`src/rtl/row_sequencer.sv`:
```
// Word-line row sequencer: drives one registered one-hot row select for single
// accesses or inclusive (optionally wrapping) sweeps, with a break-before-make gap.
module row_sequencer #(
  parameter int ADDR_W   = 5,
  parameter int NUM_ROWS = 32,
  parameter int PULSE_W  = 1
) (
  input  logic                clk,
  input  logic                rst,
  input  logic                req_valid,
  input  logic [ADDR_W-1:0]   req_addr,
  output logic                req_ready,
  input  logic                scan_start,
  input  logic [ADDR_W-1:0]   scan_first,
  input  logic [ADDR_W-1:0]   scan_last,
  input  logic                scan_abort,
  output logic [NUM_ROWS-1:0] row_sel,
  output logic                busy,
  output logic                done,
  output logic                aborted,
  output logic                err
);

  typedef enum logic [1:0] {IDLE, ACTIVE, GAP} state_e;

  localparam logic [ADDR_W:0]   ROWS_W     = (ADDR_W+1)'(NUM_ROWS);
  localparam logic [ADDR_W-1:0] LAST_ROW   = ADDR_W'(NUM_ROWS - 1);
  localparam logic [3:0]        PULSE_LAST = 4'(PULSE_W - 1);

  state_e                state_q;
  logic [ADDR_W-1:0]     row_q, last_q;
  logic [3:0]            pulse_q;
  logic                  scan_q, final_q;
  logic [NUM_ROWS-1:0]   row_sel_q;
  logic                  ready_q, busy_q, done_q, aborted_q, err_q;

  logic [ADDR_W-1:0]     start_row_d, next_row_d;
  logic                  start_ok_d;

  function automatic logic in_range(input logic [ADDR_W-1:0] a);
    return {1'b0, a} < ROWS_W;
  endfunction

  function automatic logic [NUM_ROWS-1:0] onehot(input logic [ADDR_W-1:0] a);
    return NUM_ROWS'(1) << a;
  endfunction

  // A scan wins over a simultaneous single request; the request is simply dropped.
  always_comb begin
    start_row_d = req_addr;
    start_ok_d  = in_range(req_addr);
    if (scan_start) begin
      start_row_d = scan_first;
      start_ok_d  = in_range(scan_first) && in_range(scan_last);
    end
  end

  // Wrap at NUM_ROWS rather than at the natural 2**ADDR_W boundary.
  assign next_row_d = (row_q == LAST_ROW) ? '0 : row_q + 1'b1;

  // NOTE: every register here is assigned with <= so all of them update from the
  // same pre-edge values; the pulse defaults below rely on later assignments winning.
  always_ff @(posedge clk) begin
    if (rst) begin
      state_q   <= IDLE;
      row_q     <= '0;
      last_q    <= '0;
      pulse_q   <= '0;
      scan_q    <= 1'b0;
      final_q   <= 1'b0;
      row_sel_q <= '0;
      ready_q   <= 1'b1;
      busy_q    <= 1'b0;
      done_q    <= 1'b0;
      aborted_q <= 1'b0;
      err_q     <= 1'b0;
    end else begin
      done_q    <= 1'b0;
      aborted_q <= 1'b0;
      err_q     <= 1'b0;
      unique case (state_q)
        IDLE: begin
          if (scan_start || req_valid) begin
            if (start_ok_d) begin
              state_q   <= ACTIVE;
              row_q     <= start_row_d;
              row_sel_q <= onehot(start_row_d);
              pulse_q   <= PULSE_LAST;
              scan_q    <= scan_start;
              if (scan_start) last_q <= scan_last;
              ready_q   <= 1'b0;
              busy_q    <= 1'b1;
            end else begin
              err_q <= 1'b1;
            end
          end
        end
        ACTIVE: begin
          if (scan_q && scan_abort) begin
            state_q   <= GAP;
            row_sel_q <= '0;
            final_q   <= 1'b1;
            done_q    <= 1'b1;
            aborted_q <= 1'b1;
          end else if (pulse_q == '0) begin
            state_q   <= GAP;
            row_sel_q <= '0;
            final_q   <= !scan_q || (row_q == last_q);
            done_q    <= !scan_q || (row_q == last_q);
          end else begin
            pulse_q <= pulse_q - 1'b1;
          end
        end
        GAP: begin
          if (final_q) begin
            state_q <= IDLE;
            ready_q <= 1'b1;
            busy_q  <= 1'b0;
          end else if (scan_abort) begin
            // Abort landing in an intermediate gap: spend one more gap to report it.
            final_q   <= 1'b1;
            done_q    <= 1'b1;
            aborted_q <= 1'b1;
          end else begin
            state_q   <= ACTIVE;
            row_q     <= next_row_d;
            row_sel_q <= onehot(next_row_d);
            pulse_q   <= PULSE_LAST;
          end
        end
        default: state_q <= IDLE;
      endcase
    end
  end

  assign req_ready = ready_q;
  assign row_sel   = row_sel_q;
  assign busy      = busy_q;
  assign done      = done_q;
  assign aborted   = aborted_q;
  assign err       = err_q;

endmodule

```
`config.mk`:
```
export PLATFORM = ihp-sg13g2
export DESIGN_NAME = row_sequencer
export DESIGN_NICKNAME = d
export VERILOG_FILES = /design/src/rtl/row_sequencer.sv
export SDC_FILE = /design/constraint.sdc
export NUM_CORES = 1
export LEC_CHECK = 0
export ABC_CLOCK_PERIOD_IN_PS = 2800
export BUFFER_PORTS_ARGS = -buffer_cell sg13g2_buf_2
export CAP_MARGIN = 20
export CORE_MARGIN = 20
export CORE_UTILIZATION = 55
export DETAILED_ROUTE_END_ITERATION = 7
export PLACE_DENSITY = 0.8
export SETUP_SLACK_MARGIN = 0.02
export SLEW_MARGIN = 10
export SYNTH_ARGS = -nofsm -noshare
export SYNTH_HDL_FRONTEND = slang
export SYNTH_SLANG_ARGS = --single-unit
```
`constraint.sdc`:
```
create_clock -name clk -period 2.8 [get_ports clk]
set_input_delay 0.28 -clock clk [delete_from_list [all_inputs] [get_ports clk]]
set_output_delay 0.28 -clock clk [all_outputs]
set_load 0.05 [all_outputs]
```
## Word-level counts from Yosys, hierarchy flattened

Index checks and enable logic that the tools add are counted.

- Flip-flop bits (word level): 54
- Input port bits: 20
- Output and inout bits: 37
- Logic and storage cells: 85

- Add/sub/neg operators: 2
- Eq/ne operators: 12
- Shift-type cells: 2
- Muxes and demuxes: 41
- Reduce and logical (&&, ||, !) cells: 17

Operators by type and width:

| kind | count |
|---|---|
| $mux 32 | 5 |
| $pmux 32 s3 | 1 |
| $shl 1x5->32 const A | 2 |
| $mux 5 | 5 |
| $mux 4 | 5 |
| $mux 1 | 12 |
| $ne 2x2->1 const B | 6 |
| $pmux 4 s3 | 1 |
| $mux 2 | 5 |
| $pmux 1 s2 | 5 |
| $pmux 5 s2 | 1 |
| $reduce_and 3->1 | 3 |
| $ne 3x3->1 const B | 2 |
| $pmux 2 s3 | 1 |
| $reduce_and 6->1 | 1 |
| $add 5x1->5 const B | 1 |
| $eq 5x5->1 | 1 |
| $eq 5x5->1 const B | 1 |
| $reduce_and 5->1 | 1 |
| $logic_not 4->1 | 1 |
| $reduce_and 2->1 | 2 |
| $reduce_and 4->1 | 1 |
| $reduce_bool 2->1 | 2 |
| $sub 4x1->4 const B | 1 |
| other kinds (7) | 8 |

## Longest topological paths before layout

Gate-level depths: netlist of run 1.

- Depth after elaboration: 6
- Gate-level depth with buffers: 7
- Depth with buffers taken out: 5

## Worst setup path before layout of run 1

No wires, ideal clock.

- Path kind: register -> register
- Start: reg row_q[0]
- End: reg row_sel_q[31], in the netlist row_sel[31]
- Library setup time: 0.129 ns
- Data arrival time: 1.022 ns
- Data required time: 2.671 ns
- Slack: 1.649 ns
- Cell stages (with the launch flop): 8
- Buffers on the path: 2
- Clock period less this slack: 1.151 ns
- Cell sequence: dfrbpq_1 -> buf_16 -> nand3_1 -> xnor2_1 -> a221oi_1 -> nand3_1 -> buf_4 -> o21ai_1

- Longest elaborated chain between the ends: 6
- Elaborated cells on any way between the ends: 7
- Classes of those cells: add/sub (1); eq/ne (1); shift (1); mux (4)

RTL lines:

| what | RTL line | source |
|---|---|---|
| from (decl) | 31 | `logic [ADDR_W-1:0] row_q, last_q;` |
| from (signal assigned) | 86 | `row_q <= start_row_d;` |
| from (signal assigned) | 126 | `row_q <= next_row_d;` |
| $add 5x1->5 / $eq 5x5->1 (equally long branches) | 59 | `assign next_row_d = (row_q == LAST_ROW) ? '0 : row_q + 1'b1;` |
| $mux 5 (*) | 59 |  |
| $shl 1x5->32 (*) | 45 | `return NUM_ROWS'(1) << a;` |
| $mux 32 (*) | 119 | `end else if (scan_abort) begin` |
| $mux 32 (*) | 115 | `if (final_q) begin` |
| $pmux 32 s3 (*) | 81 | `unique case (state_q)` |
| to (signal assigned) | 87 | `row_sel_q <= onehot(start_row_d);` |
| to (signal assigned) | 127 | `row_sel_q <= onehot(next_row_d);` |
| to (decl) | 34 | `logic [NUM_ROWS-1:0] row_sel_q;` |

Every way passes the cells marked *; elsewhere a longest branch is shown, timed or not. The select of a mux whose other input is x is not followed.
A chain may end at the register's enable or synchronous reset.

## Final worst setup path of run 1

- Start: reg state_q[0]
- End: reg row_sel_q[6], in the netlist row_sel[6]

- Longest elaborated chain between the ends: 3
- Elaborated cells on any way between the ends: 10
- Classes of those cells: eq/ne (6); mux (1); reduce/logical (3)

RTL lines:

| what | RTL line | source |
|---|---|---|
| from (decl) | 30 | `state_e state_q;` |
| from (signal assigned) | 65 | `state_q <= IDLE;` |
| from (signal assigned) | 85 | `state_q <= ACTIVE;` |
| from (signal assigned) | 100 | `state_q <= GAP;` |
| $eq 2x1->1, or another cell as far along | 81 |  |
| $ne 3x3->1 (no line), or another cell as far along | -- |  |
| $reduce_and 5->1 (no line) | -- |  |

Parallel ways exist; a longest one is shown, timed or not.

==> out/results.ini, run 1 <==
[floorplanning]
design.core.area_um2=9210
top_level_ports=57
chipWidth_um=138
die_h_um=138
nWellTaps=0
rows=25
die_area_um2=18900
start_util=0.569

[power]
seqPwrFrac=0.580
power.internal_uw=1520
pwr-share-clk=0.131
combPwrFrac=0.288
p_switching_uw=624
powerDensity_nw_per_um2=358
p_leak_uw=0.227
swShare=0.291
vdd_ir_drop_max_uv=2340

[clock_tree]
cts_max_path_buffers=2
path_clk_slew_ns=0.06
cts_resized=0
cts_hold_buf=0
post_cts.repair.setup_buffers=0
numCtsBuffers=9
cts_max_level=3
cts.sinks=54
root_buffer=buf_4
clk-insertion-delay-late_ns=0.24
cts_tree=done

[timing]
setup_viol=0
slew_viol_final=0
rsz0062_at_grt=false
fmax_ghz=0.607
tightest_slew_ns=0.426
drv_fanout=0
fin_crit_sh=0.589
min_period_ns=1.65
slew_headroom=0.830
setup-tns-final_ns=0
skew_ns=0.0111
hold_viol=0

[yosys]
ys_types=39
syn_avg_cell_area_um2=17.1
synth_area_leaders=dfrbpq_1 (50%), o21ai_1 (8.1%), nand2_1 (7.1%)
ys_seq_area_frac=0.505
ys_warn_count=1
synth-main-ff-cell=dfrbpq_1
synthSimpleGateAreaFrac=0.213
synth_top_cell_by_area=dfrbpq_1
synth-xor-area-share=0.0277
synth_comb_area_leader=simple AND/OR/NAND/NOR gates
synth_top_area_frac=0.505
synth_area_um2=5240
synth-seq-cells=54
synth_compound_area_frac=0.144
synth_mux_area_frac=0.0277
synthCells=306

[layout]
final_cell_count_no_fill=419
final_util=0.652
layout.nets=439
fillers=473
fin_area_um2=6000
layout-drive-gt1-share=0.193
layout_commonest_cell=buf_2
final_cell_mix=buf_2 (55), dfrbpq_1 (54), tiehi (54)
n_antenna_cell=0
area_delta_synth_final_pct=14.5

[setup_path]
reg2reg_to=row_sel[6]
timing.critical_path.arrival_ns=1.73
slowest_stage=nor4_1
path_max_fanout=8
critPathLaunchType=flip-flop
path_cells=buf_1, nor4_1, a21oi_2, a21oi_2, buf_1, buf_1, nand2_1, o21ai_1
cp.required_ns=2.88
critPathMaxStageDelay_ns=0.26
timing.rr.start=state_q[0]
cp_common_cell=buf_1
rrSetupSlack_ns=1.15
path_class=reg -> reg
rr_worst_depth=8
end_kind=flip-flop

[placement]
portBuffers=55
place_area_um2=5860
dpl.hpwl_um=7370
place_inst=408
gp_congestion=0.542

[global_routing]
grtUsageTotal=0.0674
grt_overflow=0
grt_max_degree=9
grt_pass1_vias=2348
grt_antenna_before_repair=0
grt_pass1_wl_um=14600

[drt]
avgViaCountPerCell=5.55
routed_wl_um=9230
firstDrtPassIters=4
num_vias=2324
route.detailed.drc=0
drtIter0Drc=133
ant_nets=0
wire_per_inst_um=22.0

[status]
status=complete, no violations

[min_path]
holdPathEnd=last_q[2]
hold_start=scan_last[2]
hold_path_depth=3
hold_path.class=in -> reg

[flow_run]
drv_cap=0

==> final cells by class <==
class,count,area [µm²],share of cell area
clock buffer,9,131,0.0218
clock inverter,2,10.9,0.00181
inverter,10,56.2,0.00937
multi-input combinational,220,2160,0.360
sequential,54,2650,0.441
tie,55,399,0.0665
timing repair buffer,69,601,0.100
==> cell usage after synthesis, types with 3 or more instances <==
cell type	n
nand3_1	8
a21o_1	5
nand2_2	6
nor2b_1	5
nand3b_1	5
buf_4	8
nand2b_1	6
or3_1	3
a221oi_1	3
nand4_1	3
xor2_1	6
xnor2_1	4
nor2_1	14
a21oi_1	20
inv_1	9
dfrbpq_1	54
o21ai_1	47
buf_1	6
nand2_1	51
nor3_1	6
mux2_1	8
buf_16	3
buf_8	3
==> cells by family (layout without fill, tap and decap cells) <==
family          Yosys count  in the layout
buf+inv                  30             90
other cells               2             55
mux                       8              8
flops                    54             54
xor+xnor                 10             10
compound gates           78             78
simple gates            124            124
==> how the worst max path moves through the flow <==
stage | start | to | cells past startpoint
2_1_floorplan | row_q[0] | row_sel[31] | 7
3_3_place_gp | scan_start | row_sel[24] | 6
3_5_place_dp | scan_start | row_sel[25] | 6
4_1_cts | state_q[0] | row_sel[6] | 8
5_1_grt | state_q[1] | row_sel[6] | 8
6_report | state_q[0] | row_sel[6] | 8
==> registers in the layout, summed over array words and instances (netlist names) <==
signal	flops
done	1
scan_q	1
row_sel	32
busy	1
final_q	1
pulse_q	4
req_ready	1
state_q	2
aborted	1
row_q	5
last_q	5
==> metrics by stage <==
stage               power, µW  worst slack (ns)  hold slack (ns)
floorplan                1830              1.65            0.265
global placement         1860              1.16            0.272
detailed placement       1870              1.14            0.275
CTS                      2150              1.15            0.192
global route             2250             0.998            0.183
finish                   2150              1.15            0.205
==> power by group through the flow <==
stage	Clock, µW	Sequential [µW]	Combinational (µW)
finish	282	1250	619
global route	315	1260	676
CTS	292	1250	614
detailed placement	0	1260	610
global placement	0	1260	597
floorplan	0	1300	530
==> metal layers <==
layer,global-route usage,vias to the layer above,wire length [µm]
Metal5,0,-,0
Metal4,0,0,192
Metal3,0.111,40,4240
Metal2,0.165,1030,4790
Metal1,-,1254,-
==> critical path, delay by kind of cell, from the launching register on <==
family	cells	cell delay (ns)
buffers and inverters	3	0.57
AO/OA/AOI/OAI	3	0.36
AND/OR/NAND/NOR	2	0.36
flip-flops	1	0.21
(Power assumes the default switching activity.)
==> run 2, diff against run 1 <==
ABC_CLOCK_PERIOD_IN_PS = 1640   (was 2800)
clock period = 1.64 ns   (was 2.8 ns; I/O delays follow)
==> out/results.ini, run 2 (synthesis gave the netlist of run 1 again) <==
[global_routing]
grt_max_degree=9  ; unchanged
grt_pass1_wl_um=15100  ; +3.5%
grtUsageTotal=0.0690  ; +0.00153
grt_pass1_vias=2411  ; +2.7%
grt_antenna_before_repair=0  ; unchanged
grt_overflow=0  ; unchanged

[setup_path]
path_class=reg -> reg
critPathLaunchType=flip-flop
path_cells=nand3_1, xnor2_1, a221oi_1, nand3_1, buf_1, o21ai_1
end_kind=flip-flop
critPathMaxStageDelay_ns=0.28  ; +0.02 ns
cp_common_cell=nand3_1
slowest_stage=dfrbpq_1
cp.required_ns=1.74  ; -1.14 ns
timing.critical_path.arrival_ns=1.55  ; -0.18 ns
path_max_fanout=8  ; unchanged

[power]
p_leak_uw=0.227  ; about the same
power_uw=3680  ; +71%
powerDensity_nw_per_um2=608  ; +70%
vdd_ir_drop_max_uv=7800  ; +230%

[timing]
setup_viol=0  ; unchanged
fmax_ghz=0.685  ; +13%
hold_viol=0  ; unchanged
slew_headroom=0.886  ; +0.0563
drv_fanout=0  ; unchanged
rsz0062_at_grt=false
skew_ns=0.00924  ; -0.00184 ns
setup-tns-final_ns=0  ; unchanged
slew_viol_final=0  ; unchanged
fin_crit_sh=0.890  ; +0.301
min_period_ns=1.46  ; -0.189 ns
tightest_slew_ns=0.285  ; -0.141 ns

[clock_tree]
cts.sinks=54  ; unchanged
cts_hold_buf=0  ; unchanged
numCtsBuffers=9  ; unchanged
cts_max_path_buffers=2  ; unchanged
cts_tree=done
clk-insertion-delay-late_ns=0.23  ; about the same
path_clk_slew_ns=0.06  ; about the same
cts_max_level=3  ; unchanged
cts_resized=0  ; unchanged
post_cts.repair.setup_buffers=0  ; unchanged
root_buffer=buf_4

[floorplanning]
start_util=0.569  ; unchanged
top_level_ports=57  ; unchanged
chipWidth_um=138  ; unchanged
nWellTaps=0  ; unchanged
die_h_um=138  ; unchanged
die_area_um2=18900  ; unchanged
design.core.area_um2=9210  ; unchanged
rows=25  ; unchanged

[drt]
route.detailed.drc=0  ; unchanged
avgViaCountPerCell=5.59  ; +0.71%
num_vias=2374  ; +2.2%
drtIter0Drc=168  ; +26%
wire_per_inst_um=22.0  ; about the same
ant_nets=0  ; unchanged
routed_wl_um=9360  ; +1.4%
firstDrtPassIters=4  ; unchanged

[layout]
layout-drive-gt1-share=0.193  ; -0.000376
fillers=457  ; -3.4%
layout_commonest_cell=buf_2
n_antenna_cell=0  ; unchanged
area_delta_synth_final_pct=15.4
final_cell_mix=buf_2 (56), dfrbpq_1 (54), tiehi (54)
largest_reg_flops=32  ; unchanged
layout.nets=445  ; +1.4%

[placement]
gp_congestion=0.553  ; +2.0%
portBuffers=55  ; unchanged
dpl.hpwl_um=7580  ; +2.8%

[min_path]
hold_path.class=in -> reg

[flow_run]
drv_cap=0  ; unchanged

[status]
status=complete, no violations

run 2: per-layer routing:
metal	track usage	vias to the layer above	wire (µm)
Metal2	0.175	1055	4800
Metal4	0	0	367
Metal1	-	1261	-
Metal3	0.109	58	4200
Metal5	0	-	0
run 2: power breakdown:
group          switching (µW)  internal, µW
Clock                     275           206
Combinational             672           390
Sequential                114          2020
Total                    1060          2610
run 2: worst paths after layout:
kind	depth (start not counted)	slack, ns	start	end
worst max-delay path	6	0.18	row_q[0]	row_sel[31]
worst min-delay path	3	0.1	scan_last[1]	last_q[1]
worst max register to register	6	0.18	row_q[0]	row_sel[31]
worst min register to register	2	0.29	row_sel[22]	row_sel[22]
run 2: critical path: cells and delay by family (launching register included):
kind	cells	cell delay [ns]
AND/OR/NAND/NOR	2	0.37
flip-flops	1	0.28
AO/OA/AOI/OAI	2	0.34
buffers and inverters	1	0.19
XOR/XNOR	1	0.15
run 2: final cells by class:
class / instances / area, µm² / area share
timing repair buffer: 75 / 646 / 0.107
sequential: 54 / 2650 / 0.437
tie: 55 / 399 / 0.0660
inverter: 10 / 56.2 / 0.00930
clock inverter: 2 / 10.9 / 0.00180
multi-input combinational: 220 / 2160 / 0.357
clock buffer: 9 / 131 / 0.0216
run 2: through the flow:
stage | worst slack [ns] | area, µm² | utilization | cells | hold slack [ns]
final | 0.181 | 6050 | 0.657 | 425 | 0.0952
after global routing | 0.0357 | 6050 | 0.657 | 425 | 0.0766
after CTS | 0.200 | 6050 | 0.657 | 425 | 0.0876
after detailed placement | 0.263 | 5910 | 0.642 | 414 | 0.274
after global placement | 0.283 | 5910 | 0.642 | 414 | 0.270
after floorplan | 0.489 | 5630 | - | 359 | 0.265
==> run 3, diff against run 2 <==
CTS_BUF_LIST = sg13g2_buf_2   (was default)
PLACE_DENSITY = 0.86   (was 0.8)
==> out/results.ini, run 3 (synthesis gave the netlist of run 1 again) <==
[power]
combPwrFrac=0.302  ; +0.013
swShare=0.296  ; +0.00743
vdd_ir_drop_max_uv=10800  ; +38%
seqPwrFrac=0.594  ; +0.014
p_leak_uw=0.226  ; -0.29%
power.internal_uw=2520  ; -3.8%
p_switching_uw=1060  ; -0.25%
pwr-share-clk=0.104  ; -0.027
powerDensity_nw_per_um2=594  ; -2.3%

[drt]
wl_metal2_um=5690  ; +19%
ant_nets=0  ; unchanged
routed_wl_um=9600  ; +2.6%
wire_per_inst_um=22.5  ; +2.1%
avgViaCountPerCell=5.52  ; -1.1%
num_vias=2359  ; -0.63%
route.detailed.drc=0  ; unchanged
firstDrtPassIters=4  ; unchanged
wl_metal3_um=3570  ; -15%
wl_metal4_um=339  ; -7.6%
drtIter0Drc=214  ; +27%

[floorplanning]
design.core.area_um2=9210  ; unchanged
rows=25  ; unchanged
die_area_um2=18900  ; unchanged
chipWidth_um=138  ; unchanged
start_util=0.569  ; unchanged
nWellTaps=0  ; unchanged
die_h_um=138  ; unchanged
top_level_ports=57  ; unchanged

[timing]
rsz0062_at_grt=false
fin_crit_sh=0.873  ; -0.0169
setup_viol=0  ; unchanged
hold_viol=0  ; unchanged
skew_ns=0.00927  ; +0.0000277 ns
hold_slack_ns=0.0549  ; -0.0403 ns
fmax_ghz=0.699  ; +1.9%
drv_fanout=0  ; unchanged
min_period_ns=1.43  ; -0.0278 ns
slew_viol_final=0  ; unchanged
slew_headroom=0.876  ; -0.0102
tightest_slew_ns=0.311  ; +0.0256 ns
setup-tns-final_ns=0  ; unchanged
fin_ws_ns=0.208  ; +0.0278 ns

[layout]
fin_area_um2=6020  ; -0.48%
area_delta_synth_final_pct=14.8
layout_commonest_cell=buf_2
largest_reg_flops=32  ; unchanged
layout-drive-gt1-share=0.192  ; -0.000904
layout.nets=447  ; +0.45%
final_cell_mix=buf_2 (64), dfrbpq_1 (54), tiehi (54)
final_cell_count_no_fill=427  ; +0.47%
fillers=467  ; +2.2%
n_antenna_cell=0  ; unchanged

[setup_path]
path_class=reg -> reg
timing.rr.start=row_q[1]
critPathMaxStageDelay_ns=0.29  ; about the same
slowest_stage=dfrbpq_1
critPathLaunchType=flip-flop
path_max_fanout=8  ; unchanged
rr_worst_depth=6  ; unchanged
rrSetupSlack_ns=0.21  ; +0.03 ns
cp.required_ns=1.77  ; +0.03 ns
path_cells=nand3_1, xnor2_1, a221oi_1, nand3b_1, buf_1, o21ai_1
timing.critical_path.arrival_ns=1.56  ; about the same
end_kind=flip-flop
reg2reg_to=row_sel[1]

[clock_tree]
cts_tree=done
cts_resized=0  ; unchanged
cts_hold_buf=0  ; unchanged
cts_max_level=3  ; unchanged
clk-insertion-delay-late_ns=0.27  ; +0.04 ns
root_buffer=buf_2
cts.sinks=54  ; unchanged
cts_max_path_buffers=2  ; unchanged
numCtsBuffers=9  ; unchanged
path_clk_slew_ns=0.08  ; +0.02 ns

[global_routing]
grtUsageTotal=0.0700  ; +0.00100
grt_pass1_vias=2350  ; -2.5%
grt_pass1_wl_um=14800  ; -1.8%
grt_overflow=0  ; unchanged
grt_max_degree=9  ; unchanged
grt_antenna_before_repair=0  ; unchanged

[placement]
place_area_um2=5910  ; about the same
gp_congestion=0.526  ; -5.0%
portBuffers=55  ; unchanged
place_inst=415  ; +0.24%
dpl.hpwl_um=7770  ; +2.5%
pre_cts_ws_ns=0.149  ; -0.114 ns

[flow_run]
drv_cap=0  ; unchanged

[min_path]
hold_path_depth=3  ; unchanged
hold_start=scan_last[1]
holdPathEnd=last_q[1]
hold_path.class=in -> reg

[status]
status=complete, no violations

==> run 3: cell types whose count changed in the layout (fill, tap and decap cells not counted), sizes merged <==
cell | before | now
buf | 84 | 86
==> run 3: power groups by stage <==
stage	clock (µW)	sequential (µW)	combinational [µW]
floorplan	0	2210	905
global placement	0	2150	1030
detailed placement	0	2160	1060
CTS	388	2120	1060
global route	429	2130	1180
finish	373	2120	1080
==> run 3: repair_timing <==
item,in CTS,in global routing
setup buffers,0,1
endpoints found under the hold margin,0,0
setup endpoints to repair,0,1
==> run 3: final cells by class <==
cell class	instances	area, µm²	share of cell area
flip-flops and latches	54	2650	0.439
multi-input cells	220	2160	0.359
repair buffers	77	666	0.111
tie cells	55	399	0.0663
clock buffers	9	81.6	0.0136
inverters	10	56.2	0.00934
clock inverters	2	10.9	0.00181
==> run 3: worst max-delay path: cells and delay by family (launching register included) <==
kind | cells | cell delay (ns)
flip-flops | 1 | 0.29
AO/OA/AOI/OAI | 2 | 0.32
AND/OR/NAND/NOR | 2 | 0.35
buffers and inverters | 1 | 0.19
XOR/XNOR | 1 | 0.15
==> run 3: through the flow <==
stage | power (µW) | util
finish | 3570 | 0.654
CTS | 3570 | 0.652
global route | 3740 | 0.654
detailed placement | 3220 | 0.642
floorplan | 3120 | -
global placement | 3190 | 0.642
==> run 3: worst max-delay path by stage <==
stage | slack, ns | from | to | cells past startpoint
2_1_floorplan | 0.49 | row_q[0] | row_sel[31] | 7
3_5_place_dp | 0.15 | row_q[1] | row_sel[7] | 5
4_1_cts | 0.10 | row_q[1] | row_sel[7] | 5
5_1_grt | 0.08 | row_q[1] | row_sel[27] | 6
6_report | 0.21 | row_q[1] | row_sel[1] | 6
3_3_place_gp | 0.23 | row_q[1] | row_sel[4] | 5
==> run 3: routing by layer <==
layer	GRT usage	vias up	share of wire
Metal1	-	1264	-
Metal2	0.198	1026	0.59
Metal3	0.0941	69	0.37
Metal4	0.00123	0	0.035
Metal5	0	-	0
